===== src/rtl/timer_bcd_countdown_pkg.sv =====
`default_nettype none
// ============================================================================
// Module      : timer_bcd_countdown_pkg
// Description : Shared state encoding, BCD limit and clamp helper for the
//               two-digit BCD countdown timer.
// Revision    : 1.0 - initial release
// ============================================================================
package timer_bcd_countdown_pkg;

    typedef enum logic [1:0] {
        IDLE   = 2'd0,
        RUN    = 2'd1,
        PAUSED = 2'd2,
        DONE   = 2'd3
    } state_t;

    localparam logic [3:0] BCD_MAX = 4'd9;

    // Preset digits above 9 are not valid BCD; saturate them to 9.
    function automatic logic [3:0] bcd_clamp(input logic [3:0] value);
        return (value > BCD_MAX) ? BCD_MAX : value;
    endfunction

endpackage
`default_nettype wire


===== src/rtl/timer_bcd_countdown_bcd_digit_down.sv =====
`default_nettype none
// ============================================================================
// Module      : timer_bcd_countdown_bcd_digit_down
// Description : One BCD digit with clamped load, decrement enable and a
//               borrow-out that fires when a decrement wraps 0 -> 9.
// Revision    : 1.0 - initial release
// ============================================================================
module timer_bcd_countdown_bcd_digit_down
    import timer_bcd_countdown_pkg::*;
(
    input  logic       clk,
    input  logic       rst_n,
    input  logic       i_load,
    input  logic [3:0] i_load_val,
    input  logic       i_dec_en,
    output logic [3:0] o_digit,
    output logic       o_borrow
);

    logic [3:0] r_digit;

    // Digit register: load has priority over decrement; 0 wraps to 9.
    always_ff @(posedge clk) begin
        if (!rst_n) begin
            r_digit <= 4'd0;
        end else if (i_load) begin
            r_digit <= bcd_clamp(i_load_val);
        end else if (i_dec_en) begin
            r_digit <= (r_digit == 4'd0) ? BCD_MAX : (r_digit - 4'd1);
        end
    end

    assign o_digit  = r_digit;
    assign o_borrow = i_dec_en && (r_digit == 4'd0);

endmodule
`default_nettype wire


===== src/rtl/timer_bcd_countdown.sv =====
`default_nettype none
// ============================================================================
// Module      : timer_bcd_countdown
// Description : Two-digit BCD countdown timer (00-99) with load, start,
//               pause/resume, one-cycle done pulse and a free-running
//               display scan select.
// Revision    : 1.0 - initial release
// ============================================================================
module timer_bcd_countdown
    import timer_bcd_countdown_pkg::*;
#(
    parameter int unsigned CLK_DIV  = 50000000,
    parameter int unsigned SCAN_DIV = 50000
)
(
    input  logic       clk,
    input  logic       rst_n,
    input  logic       load,
    input  logic [3:0] preset_tens,
    input  logic [3:0] preset_units,
    input  logic       start,
    input  logic       pause,
    output logic [3:0] tens,
    output logic [3:0] units,
    output logic       scan_sel,
    output logic       running,
    output logic       done
);

    localparam int unsigned PRESC_W = $clog2(CLK_DIV);
    localparam int unsigned SCAN_W  = $clog2(SCAN_DIV + 1);
    localparam logic [PRESC_W-1:0] c_presc_max = PRESC_W'(CLK_DIV - 1);
    localparam logic [SCAN_W-1:0]  c_scan_max  = SCAN_W'(SCAN_DIV - 1);

    state_t              r_state;
    state_t              w_state_next;
    logic [PRESC_W-1:0]  r_presc;
    logic [PRESC_W-1:0]  w_presc_next;
    logic [SCAN_W-1:0]   r_scan_cnt;
    logic                r_scan_sel;
    logic                r_running;
    logic                r_done;
    logic                w_done_next;
    logic                w_tick;
    logic                w_units_borrow;
    logic                w_unused_tens_borrow;
    logic                w_tick_hits_zero;

    // A tick from 01 is the only way the count can land on 00.
    assign w_tick_hits_zero = (tens == 4'd0) && (units == 4'd1);

    // Units decrement on each tick; tens decrement on units borrow.
    timer_bcd_countdown_bcd_digit_down u_units (
        .clk        (clk),
        .rst_n      (rst_n),
        .i_load     (load),
        .i_load_val (preset_units),
        .i_dec_en   (w_tick),
        .o_digit    (units),
        .o_borrow   (w_units_borrow)
    );

    timer_bcd_countdown_bcd_digit_down u_tens (
        .clk        (clk),
        .rst_n      (rst_n),
        .i_load     (load),
        .i_load_val (preset_tens),
        .i_dec_en   (w_units_borrow),
        .o_digit    (tens),
        .o_borrow   (w_unused_tens_borrow)
    );

    // Next-state, prescaler and tick decisions; load overrides everything.
    always_comb begin
        w_state_next = r_state;
        w_presc_next = r_presc;
        w_done_next  = 1'b0;
        w_tick       = 1'b0;
        if (load) begin
            w_state_next = IDLE;
            w_presc_next = '0;
        end else begin
            case (r_state)
                RUN: begin
                    if (r_presc == c_presc_max) begin
                        w_tick       = 1'b1;
                        w_presc_next = '0;
                        if (w_tick_hits_zero) begin
                            w_state_next = DONE;
                            w_done_next  = 1'b1;
                        end else if (pause) begin
                            w_state_next = PAUSED;
                        end
                    end else if (pause) begin
                        w_state_next = PAUSED;
                    end else begin
                        w_presc_next = r_presc + 1'b1;
                    end
                end
                PAUSED: begin
                    if (pause) begin
                        w_state_next = RUN;
                    end
                end
                IDLE, DONE: begin
                    if (start) begin
                        if ((tens == 4'd0) && (units == 4'd0)) begin
                            w_state_next = DONE;
                            w_done_next  = 1'b1;
                        end else begin
                            w_state_next = RUN;
                            w_presc_next = '0;
                        end
                    end
                end
                default: begin
                    w_state_next = IDLE;
                end
            endcase
        end
    end

    // State, prescaler and registered status outputs.
    always_ff @(posedge clk) begin
        if (!rst_n) begin
            r_state   <= IDLE;
            r_presc   <= '0;
            r_running <= 1'b0;
            r_done    <= 1'b0;
        end else begin
            r_state   <= w_state_next;
            r_presc   <= w_presc_next;
            r_running <= (w_state_next == RUN);
            r_done    <= w_done_next;
        end
    end

    // Free-running scan divider: toggle scan_sel every SCAN_DIV cycles.
    always_ff @(posedge clk) begin
        if (!rst_n) begin
            r_scan_cnt <= '0;
            r_scan_sel <= 1'b0;
        end else if (r_scan_cnt == c_scan_max) begin
            r_scan_cnt <= '0;
            r_scan_sel <= ~r_scan_sel;
        end else begin
            r_scan_cnt <= r_scan_cnt + 1'b1;
        end
    end

    assign scan_sel = r_scan_sel;
    assign running  = r_running;
    assign done     = r_done;

endmodule
`default_nettype wire

===== config.mk =====
export PLATFORM = ihp-sg13g2
export DESIGN_NAME = timer_bcd_countdown
export DESIGN_NICKNAME = d
export VERILOG_FILES = /design/src/rtl/timer_bcd_countdown_pkg.sv /design/src/rtl/timer_bcd_countdown_bcd_digit_down.sv /design/src/rtl/timer_bcd_countdown.sv
export SDC_FILE = /design/constraint.sdc
export NUM_CORES = 1
export LEC_CHECK = 0
export ABC_AREA = 1
export BUFFER_PORTS_ARGS = -buffer_cell sg13g2_buf_2
export CORE_MARGIN = 17
export CORE_UTILIZATION = 30
export CTS_CLUSTER_SIZE = 6
export DETAILED_ROUTE_END_ITERATION = 8
export GPL_TIMING_DRIVEN = 0
export PLACE_DENSITY_LB_ADDON = 0.12
export SYNTH_ARGS = -nofsm -noshare
export SYNTH_HDL_FRONTEND = slang
export SYNTH_SLANG_ARGS = --single-unit

===== constraint.sdc =====
create_clock -name clk -period 3.7 [get_ports clk]
set_input_delay 1.11 -clock clk [delete_from_list [all_inputs] [get_ports clk]]
set_output_delay 1.11 -clock clk [all_outputs]
set_load 0.02 [all_outputs]

==> results of run 1 <==
flip-flops by register name, summed over array words and instances (netlist names):
register	count
scan_sel	1
u_tens.o_digit	4
running	1
r_presc	26
r_scan_cnt	16
u_units.o_digit	4
done	1
r_state	2
cell usage after synthesis:
cell,instances,share of area (%)
a21o_1,2,0.49
a21oi_1,16,2.8
a21oi_2,1,0.28
a221oi_1,2,0.56
a22oi_1,3,0.63
and2_1,3,0.52
buf_1,3,0.42
dfrbpq_1,55,52
inv_1,39,4.1
inv_2,4,0.56
inv_4,1,0.21
nand2_1,38,5.3
nand2_2,10,2.1
nand2b_1,5,0.87
nand2b_2,1,0.28
nand3_1,9,1.6
nand3b_1,1,0.24
nand4_1,7,1.5
nor2_1,72,10
nor2_2,7,1.5
nor2b_1,11,1.9
nor2b_2,4,0.98
nor3_1,38,6.6
nor3_2,3,0.94
nor4_1,2,0.42
o21ai_1,14,2.4
or2_1,1,0.17
tiehi,1,0.14
xnor2_1,1,0.28
xor2_1,1,0.28
worst min path at each step:
stage / to / slack, ns / startpoint / depth (start not counted)
6_report: r_scan_cnt[0] / 0.28 / r_scan_cnt[0] / 1
5_1_grt: scan_sel / 0.31 / scan_sel / 1
4_1_cts: r_scan_cnt[0] / 0.29 / r_scan_cnt[0] / 1
3_5_place_dp: r_scan_cnt[0] / 0.28 / r_scan_cnt[0] / 1
3_3_place_gp: scan_sel / 0.27 / scan_sel / 1
2_1_floorplan: r_scan_cnt[0] / 0.26 / r_scan_cnt[0] / 1
kinds of logic after synthesis:
kind of cell,Yosys count
flip-flops,55
AO/OA/AOI/OAI,38
other,1
XOR/XNOR,2
AND/OR/NAND/NOR,212
buffers and inverters,47
per-stage QoR:
step                total power, mW  hold WS (ns)
finish                        1.125        0.2848
global route                  1.171        0.3103
CTS                           1.142        0.2943
detailed placement           0.9177        0.2789
global placement             0.9157        0.2725
floorplan                    0.8890        0.2590
critical path, stage by stage:
cell and delay, ns:
buf_2 0.07, a21oi_1 0.07, a21oi_1 0.13, nand4_1 0.32, nor3_2 0.19, nand3_1 0.13, nand2b_1 0.07, nor2b_2 0.10
power by group:
part | switching (mW) | internal (mW)
clock network | 0.129 | 0.0908
registers | 0.00742 | 0.816
logic | 0.0538 | 0.0278
area by class of cell:
type | instances | area, sq um | share of cell area (%)
clock inverter | 1 | 5.443 | 0.09132
buffer | 3 | 21.77 | 0.3653
tie | 55 | 399.2 | 6.697
inverter | 44 | 252.2 | 4.231
timing repair buffer | 27 | 237.7 | 3.988
clock buffer | 9 | 130.6 | 2.192
multi-input combinational | 252 | 2219 | 37.23
sequential | 55 | 2694 | 45.21
layer usage:
layer / up-vias / track usage (%) / routed length [um]
Metal2: 973 / 10.23 / 4352
Metal5: - / 0 / 0
Metal4: 0 / 0 / 95
Metal3: 21 / 7.377 / 3553
Metal1: 1327 / - / -
==> metrics.cfg, run 1 <==
[status]
status=finished clean

[sta]
finalHoldViolCount=0
finalSetupViolations=0
slew_violations=0
finalWorstSetupSlack_ns=1.628
worst_pin_slew_ns=0.3124
drv_fanout=0
setup_tns_ns=0
final.setup_skew_ns=0.007610
grt_setup_unrepaired=no
fmax_ghz=0.4826
finalCritPeriodShare_pct=56.01
fin_crit_ns=2.072
max-slew-margin-rel_pct=87.54

[logic_synthesis]
synth_xor_area_share_pct=0.5589
yosysUniqueCellTypes=30
synth_mux_area_share_pct=0
synth-seq-cells=55
syn_area_sq_mm=0.005195
postSynthAreaPerCell_sq_um=14.63
synth_comb_area_leader=simple AND/OR/NAND/NOR gates
synthSimpleGateAreaFrac_pct=34.96
ys_seq_area_share_pct=51.87
yosysWarnings=1
synth_compound_area_share_pct=7.193
syn_inst=355

[placement]
dp_hpwl_um=6308
gp_congestion=0.4878
place_ws_ns=1.360
placed_cells_incl_taps=436
portBuffers=23
placed_area_sq_mm=0.005824

[clocking]
ctsResizeCount=0
clk_path_buf_depth=2
htree_levels=3
cts_root_buf=buf_4
cts_tree=done
clkLatencyLatePin_ns=0.24
cts_buffers=9
hold_buffers=0
cts_setup_buffers=0
clock-sinks=55
clk_pin_slew_ns=0.05

[final_layout]
areaGrowthSynthToFinish_pct=14.74
postLayoutCellArea_sq_mm=0.005960
final_cell_mix=72 x nor2_1, 55 x dfrbpq_1, 55 x tiehi, 40 x inv_1
layout_commonest_cell=nor2_1
num_antenna_cells=0
layout-drive-gt1-share_pct=14.13
layout.cells.non_filler=446
fillers=1118
fin_nets=460
utilization_pct=35.39

[floorplanning]
initial_core_util_pct=30.84
die_area_sq_mm=0.02742
die_width_um=165.6
num_rows=34
die_y_um=165.6
io_pins=24
tapCellCount=0
placeableCoreArea_sq_mm=0.01684

[route]
routed-via-count=2321
routedWlPerCell_um=17.94
vias_per_cell=5.204
drc=0
drt-initial-drc-count=87
ant_nets=0
dr.pass1.iters=4
wirelength_um=8001

[critical_path]
critical_path.endpoint=r_presc[25]
critPathRequiredTime_ns=3.82
critical_path.startpoint=start
crit_fanout=5
crit_arrival_ns=2.19
critical_path_class=input port to flop
reg2reg_from=u_tens.o_digit[0]
rr_worst_depth=11
critPathLaunchType=input port
r2r_slack_ns=2.02
timing.rr.end=r_presc[18]
worstSetupEndpointType=flop

[grt]
grt_max_degree=9
grt_pass1_wl_um=13590
antenna_found_initial=0
grt_usage_pct=4.328
grt_pass1_vias=2422
gr-total-overflow=0

[power]
peakVddDrop_mv=1.982
powerDensity_mw_per_mm2=188.7
p_leak_nw=690.1

[run]
cap_violations=0

[worst_hold_path]
worst_hold_path_type=flop to flop

No activity file was read; power rests on OpenSTA's default activity.
==> run 2: changes to the inputs <==
- clock period: 3.7 -> 1.8 ns (I/O delays scaled with it)
==> metrics.cfg, run 2 (synthesized netlist as in run 1, its figures left out) <==
[final_layout]
regMostFlops=r_presc
areaGrowthSynthToFinish_pct=14.91
num_antenna_cells=0  ; unchanged
fillers=1118  ; unchanged
reg_top3=r_presc: 26 flops, r_scan_cnt: 16 flops
regArea_sq_mm=0.002694  ; unchanged
multi_input_area_sq_mm=0.002226  ; +0.33%
fin_nets=460  ; unchanged
layout_commonest_cell=nor2_1
largest_reg_flops=26  ; unchanged
layout-drive-gt1-share_pct=14.80  ; +0.67 points
final_cell_mix=70 x nor2_1, 55 x dfrbpq_1, 55 x tiehi, 40 x inv_1

[placement]
gp_congestion=0.4878  ; unchanged
dp_hpwl_um=6308  ; unchanged
portBuffers=23  ; unchanged

[sta]
final.setup_skew_ns=0.007649  ; +0.00003961 ns
finalHoldViolCount=0  ; unchanged
finalCritPeriodShare_pct=86.86
fmax_ghz=0.6396
fin_crit_ns=1.563
drv_fanout=0  ; unchanged
finalSetupViolations=0  ; unchanged
max-slew-margin-rel_pct=87.55  ; about the same
slew_violations=0  ; unchanged
worst_pin_slew_ns=0.3122  ; -0.0001202 ns
grt_setup_unrepaired=no
setup_tns_ns=0  ; unchanged

[grt]
antenna_found_initial=0  ; unchanged
grt_pass1_vias=2422  ; unchanged
gr-total-overflow=0  ; unchanged
grt_usage_pct=4.328  ; unchanged
grt_max_degree=9  ; unchanged
grt_pass1_wl_um=13590  ; unchanged

[route]
wl_metal2_um=4367  ; +0.34%
drc=0  ; unchanged
drt-initial-drc-count=85  ; -2.3%
vias_per_cell=5.195  ; -0.17%
dr.pass1.iters=4  ; unchanged
routedWlPerCell_um=17.96  ; +0.12%
wl_metal4_um=85  ; -11%
routed-via-count=2317  ; -0.17%
wirelength_um=8011  ; +0.12%
ant_nets=0  ; unchanged
wl_metal3_um=3558  ; +0.14%

[clocking]
cts_root_buf=buf_4
clkLatencyLatePin_ns=0.24  ; about the same
clk_pin_slew_ns=0.06  ; about the same
cts_buffers=9  ; unchanged
clock-sinks=55  ; unchanged
cts_setup_buffers=0  ; unchanged
clk_path_buf_depth=2  ; unchanged
cts_tree=done
htree_levels=3  ; unchanged

[floorplanning]
die_width_um=165.6  ; unchanged
io_pins=24  ; unchanged
num_rows=34  ; unchanged
die_area_sq_mm=0.02742  ; unchanged
tapCellCount=0  ; unchanged
die_y_um=165.6  ; unchanged
initial_core_util_pct=30.84  ; unchanged
placeableCoreArea_sq_mm=0.01684  ; unchanged

[critical_path]
worstSetupEndpointType=flop
path_cells=nor2_1 > nand2b_1 > nor2_2 > a21oi_1 > nand2_2 > inv_2 > a21oi_2 > inv_2 > buf_2 > nor2_1 > nor2b_1
slowest_stage=dfrbpq_1
cp_slowest_stage_delay_ns=0.24  ; -0.08 ns
critPathLaunchType=flop
critPathRequiredTime_ns=1.92  ; -1.90 ns
crit_fanout=8  ; +3
crit_arrival_ns=1.68  ; -0.51 ns
critical_path_class=flop to flop

[power]
p_leak_nw=689.6  ; about the same
powerDensity_mw_per_mm2=387.5  ; +110%
seqPwrFrac_pct=73.2  ; about the same
power_mw=2.313  ; +110%
p_int_mw=1.921  ; +110%
clkPwrFrac_pct=19.5  ; about the same
comb_power_share_pct=7.3  ; about the same
p_sw_mw=0.3913  ; +110%
peakVddDrop_mv=4.074  ; +110%
swShare_pct=16.92  ; +0.043 points

[run]
cap_violations=0  ; unchanged

[status]
status=finished clean

[worst_hold_path]
worst_hold_path_type=flop to flop

==> run 2: cell count changes in the layout (fill, tap and decap cells not counted) <==
cell    before  now
nor2_1      72   70
buf_1        7    6
nor2_2       7    9
buf_2       23   24
==> run 2: worst max-delay path, delay by kind of cell, from the launching register on <==
kind	cells	cell delay (ns)
flops	1	0.24
buf+inv	3	0.30
compound gates	2	0.28
simple gates	6	0.63
==> run 2: final timing paths <==
path                     startpoint             to  slack (ns)  cells after the start
hold / removal        r_scan_cnt[0]  r_scan_cnt[0]        0.28                      1
setup reg to reg  u_tens.o_digit[0]    r_presc[18]        0.24                     11
hold reg to reg       r_scan_cnt[0]  r_scan_cnt[0]        0.28                      1
setup / recovery  u_tens.o_digit[0]    r_presc[18]        0.24                     11
==> run 2: layout make-up <==
class                   count  share of cell area [%]
tie cells                  55                   6.687
plain buffers               3                  0.3647
clock inverters             1                 0.09119
repair buffers             27                   4.012
multi-input cells         252                   37.29
clock buffers               9                   2.188
inverters                  44                   4.225
flip-flops and latches     55                   45.14
==> run 2: per-stage QoR <==
| step | hold WS [ns] | cell area (sq um) | setup slack, ns | cells | util [%] |
|---|---|---|---|---|---|
| detailed placement | 0.2789 | 5824 | 0.02961 | 436 | 34.58 |
| floorplan | 0.2590 | 5587 | 0.3562 | 409 | - |
| global placement | 0.2725 | 5795 | 0.06432 | 432 | 34.41 |
| global route | 0.3103 | 5969 | 0.02160 | 446 | 35.44 |
| finish | 0.2848 | 5969 | 0.2366 | 446 | 35.44 |
| CTS | 0.2943 | 5960 | 0.06844 | 446 | 35.39 |
==> run 2: metal layers <==
layer	up-vias	part of all wire (%)	global-route usage, %
Metal5	-	0	0
Metal4	0	1.1	0
Metal3	19	44	7.377
Metal2	972	55	10.23
Metal1	1326	-	-
==> run 2: what timing repair did <==
item                       4_1_cts  5_1_grt
setup endpoints to repair        0        8
gates resized for setup          0        3
hold buffers                     0        0
==> run 2: power by group through the flow <==
stage	registers, mW	clock network, mW	logic (mW)
detailed placement	1.72	0	0.170
floorplan	1.72	0	0.104
CTS	1.69	0.488	0.170
finish	1.69	0.452	0.170
global placement	1.72	0	0.166
global route	1.69	0.525	0.194
==> run 3: changes to the inputs <==
- ABC_AREA: 1 -> default
- clock period: 1.8 -> 1.6 ns (I/O delays scaled with it)
==> metrics.cfg, run 3 <==
[critical_path]
rr_worst_depth=9  ; -2
timing.rr.end=r_presc[15]
cp_top_family=simple AND/OR/NAND/NOR gates
worstSetupEndpointType=flop
critical_path_class=flop to flop
cp_slowest_stage_delay_ns=0.22  ; -0.02 ns
slowest_stage=dfrbpq_2
crit_fanout=8  ; unchanged
critPathRequiredTime_ns=1.72  ; -0.20 ns
critical_path_depth=9  ; -2
r2r_slack_ns=0.09  ; -0.15 ns
critical_path.endpoint=r_presc[15]
critPathBufInv=3  ; unchanged
reg2reg_from=r_presc[13]
critPathLaunchType=flop
crit_arrival_ns=1.63  ; -0.05 ns
critical_path.startpoint=r_presc[13]
path_cells=and4_2 > nand4_1 > buf_1 > o21ai_1 > buf_4 > nand4_1 > buf_4 > or3_1 > a21oi_1

[logic_synthesis]
syn_area_sq_mm=0.005659  ; +8.9%
postSynthAreaPerCell_sq_um=16.26  ; +11%
synth_top_area_share_pct=47.61  ; -4.3 points
yosysUniqueCellTypes=34  ; +13%
synthTopCellsByArea=dfrbpq_1 48%, nor2_1 7.1%, xnor2_1 6.7%
syn_inst=348  ; -2.0%
synthTopCellsByCount=55 x dfrbpq_1, 55 x nor2_1, 26 x xnor2_1
yosysWarnings=1  ; unchanged
ys_seq_area_share_pct=47.61  ; -4.3 points
netlist.top_cell.by_area=dfrbpq_1
synth-seq-cells=55  ; unchanged
synth_ff_type=dfrbpq_1

[sta]
final.setup_skew_ns=0.008627  ; +0.0009774 ns
worst_pin_slew_ns=0.2131  ; -0.09916 ns
finalCritPeriodShare_pct=94.46  ; +7.6 points
slew_violations=0  ; unchanged
finalSetupViolations=0  ; unchanged
fin_crit_ns=1.511  ; -0.05205 ns
max-slew-margin-rel_pct=91.50  ; +4.0 points
finalHoldViolCount=0  ; unchanged
grt_setup_unrepaired=yes
drv_fanout=0  ; unchanged
fmax_ghz=0.6617  ; +3.4%

[power]
comb_power_share_pct=7.7  ; +0.4 points
powerDensity_mw_per_mm2=385.3  ; -0.59%
p_int_mw=2.169  ; +13%
peakVddDrop_mv=5.035  ; +24%
seqPwrFrac_pct=72.3  ; -0.9 points
power_mw=2.625  ; +13%
p_leak_nw=717.8  ; +4.1%
p_sw_mw=0.4557  ; +16%
clkPwrFrac_pct=20.0  ; +0.5 points
swShare_pct=17.36  ; +0.44 points

[clocking]
clkLatencyLatePin_ns=0.24  ; about the same
cts_root_buf=buf_4
clk_path_buf_depth=2  ; unchanged
cts_tree=done
clk_pin_slew_ns=0.05  ; about the same
clock-sinks=55  ; unchanged
cts_buffers=9  ; unchanged
htree_levels=3  ; unchanged

[floorplanning]
die_y_um=171.3  ; +3.5%
placeableCoreArea_sq_mm=0.01810  ; +7.5%
io_pins=24  ; unchanged
tapCellCount=0  ; unchanged
num_rows=35  ; +2.9%
die_width_um=171.3  ; +3.5%
initial_core_util_pct=31.27  ; +0.42 points
die_area_sq_mm=0.02936  ; +7.1%

[grt]
grt_pass1_wl_um=17270  ; +27%
grt_pass1_vias=2886  ; +19%
grt_max_degree=9  ; unchanged
gr-total-overflow=0  ; unchanged
antenna_found_initial=0  ; unchanged
grt_usage_pct=5.049  ; +0.72 points

[final_layout]
largest_reg_flops=26  ; unchanged
num_antenna_cells=0  ; unchanged
reg_top3=r_presc: 26 flops, r_scan_cnt: 16 flops
final_cell_mix=55 x tiehi, 54 x nor2_1, 46 x dfrbpq_1, 38 x buf_1, 35 x buf_2
regMostFlops=r_presc
layout-drive-gt1-share_pct=15.09  ; +0.30 points
fin_nets=491  ; +6.7%
areaGrowthSynthToFinish_pct=20.42
layout_commonest_cell=tiehi
layout.cells.non_filler=477  ; +7.0%

[route]
routedWlPerCell_um=21.56  ; +20%
wirelength_um=10290  ; +28%
ant_nets=0  ; unchanged
vias_per_cell=5.581  ; +7.4%
dr.pass1.iters=4  ; unchanged
drt-initial-drc-count=141  ; +66%
routed-via-count=2662  ; +15%
drc=0  ; unchanged

[worst_hold_path]
worst_hold_path_type=flop to flop

[placement]
gp_congestion=0.4898  ; +0.41%
dp_hpwl_um=7386  ; +17%
portBuffers=22  ; -4.3%
placed_cells_incl_taps=438  ; +0.46%

[run]
cap_violations=0  ; unchanged

[status]
status=finished clean

==> run 3: cell types whose count changed after synthesis, moves of 7 or more <==
cell      previous run  this run
a221oi_1             2        17
buf_2                0        10
inv_1               39        15
nand2_1             38        20
nand2_2             10         0
nand3_1              9        16
nand4_1              7        22
nor2_1              72        55
nor2b_1             11         2
nor3_1              38         7
xnor2_1              1        26
xor2_1               1        14
==> run 3: per-stage QoR <==
| step | util (%) | TNS, ns | hold slack, ns | instance area (sq um) | setup slack (ns) |
|---|---|---|---|---|---|
| floorplan | - | 0 | 0.2809 | 6051 | 0.1552 |
| global placement | 34.54 | -5.409 | 0.3068 | 6251 | -0.3133 |
| detailed placement | 35.10 | -9.642 | 0.3078 | 6352 | -0.5656 |
| CTS | 36.65 | 0 | 0.3232 | 6633 | 0.002900 |
| global route | 37.65 | -0.01345 | 0.3471 | 6815 | -0.01345 |
| finish | 37.65 | 0 | 0.3179 | 6815 | 0.08865 |
==> run 3: kinds of logic after synthesis <==
kind of cell    Yosys count  synth area share [%]
xor+xnor                 40                 10.26
flops                    55                 47.61
buf+inv                  32                 4.072
simple gates            161                 26.19
other cells               1                0.1282
mux                       2                0.6412
compound gates           57                 11.09
==> run 3: worst reg2reg max path, stage by stage, from the launching register on <==
cell and delay, ns:
dfrbpq_2 0.22, and4_2 0.22, nand4_1 0.14, buf_1 0.12, o21ai_1 0.10, buf_4 0.14, nand4_1 0.12, buf_4 0.12
or3_1 0.15, a21oi_1 0.07
==> run 3: cell type report <==
cell class              count  area (sq um)
tie cells                  55         399.2
multi-input cells         260          2734
repair buffers             65         577.0
clock buffers               9         130.6
fillers                  1203         11280
inverters                  15         83.46
flip-flops and latches     55          2711
plain buffers              17         174.2
clock inverters             1         5.443
==> run 3: worst min-delay path by stage <==
| stage | end | cells after the start | startpoint | slack, ns |
|---|---|---|---|---|
| after floorplan | r_scan_cnt[0] | 1 | r_scan_cnt[0] | 0.28 |
| after global placement | r_scan_cnt[0] | 1 | r_scan_cnt[0] | 0.31 |
| after detailed placement | r_scan_cnt[0] | 1 | r_scan_cnt[0] | 0.31 |
| after CTS | r_presc[15] | 2 | r_presc[15] | 0.32 |
| after global routing | r_presc[15] | 2 | r_presc[15] | 0.35 |
| final | r_scan_cnt[0] | 1 | r_scan_cnt[0] | 0.32 |
==> run 3: power groups by stage <==
stage,Sequential (mW),Combinational [mW],Clock (mW)
after floorplan,1.93,0.110,0
after global placement,1.92,0.170,0
after detailed placement,1.92,0.179,0
after CTS,1.89,0.186,0.566
after global routing,1.89,0.228,0.621
final,1.90,0.202,0.526
==> run 3: per-layer routing <==
| metal | wire, um | vias up | global-route usage [%] |
|---|---|---|---|
| Metal4 | 59 | 2 | 0 |
| Metal1 | - | 1473 | - |
| Metal3 | 4649 | 17 | 8.599 |
| Metal2 | 5564 | 1170 | 11.94 |
| Metal5 | 13 | - | 0 |
==> run 3: timing repair <==
item / in CTS / in global routing
hold buffers: 0 / 0
pin swaps: 9 / 8
setup buffers: 15 / 14
gates resized for setup: 8 / 21
setup endpoints to repair: 27 / 27
endpoints found under the hold margin: 0 / 0
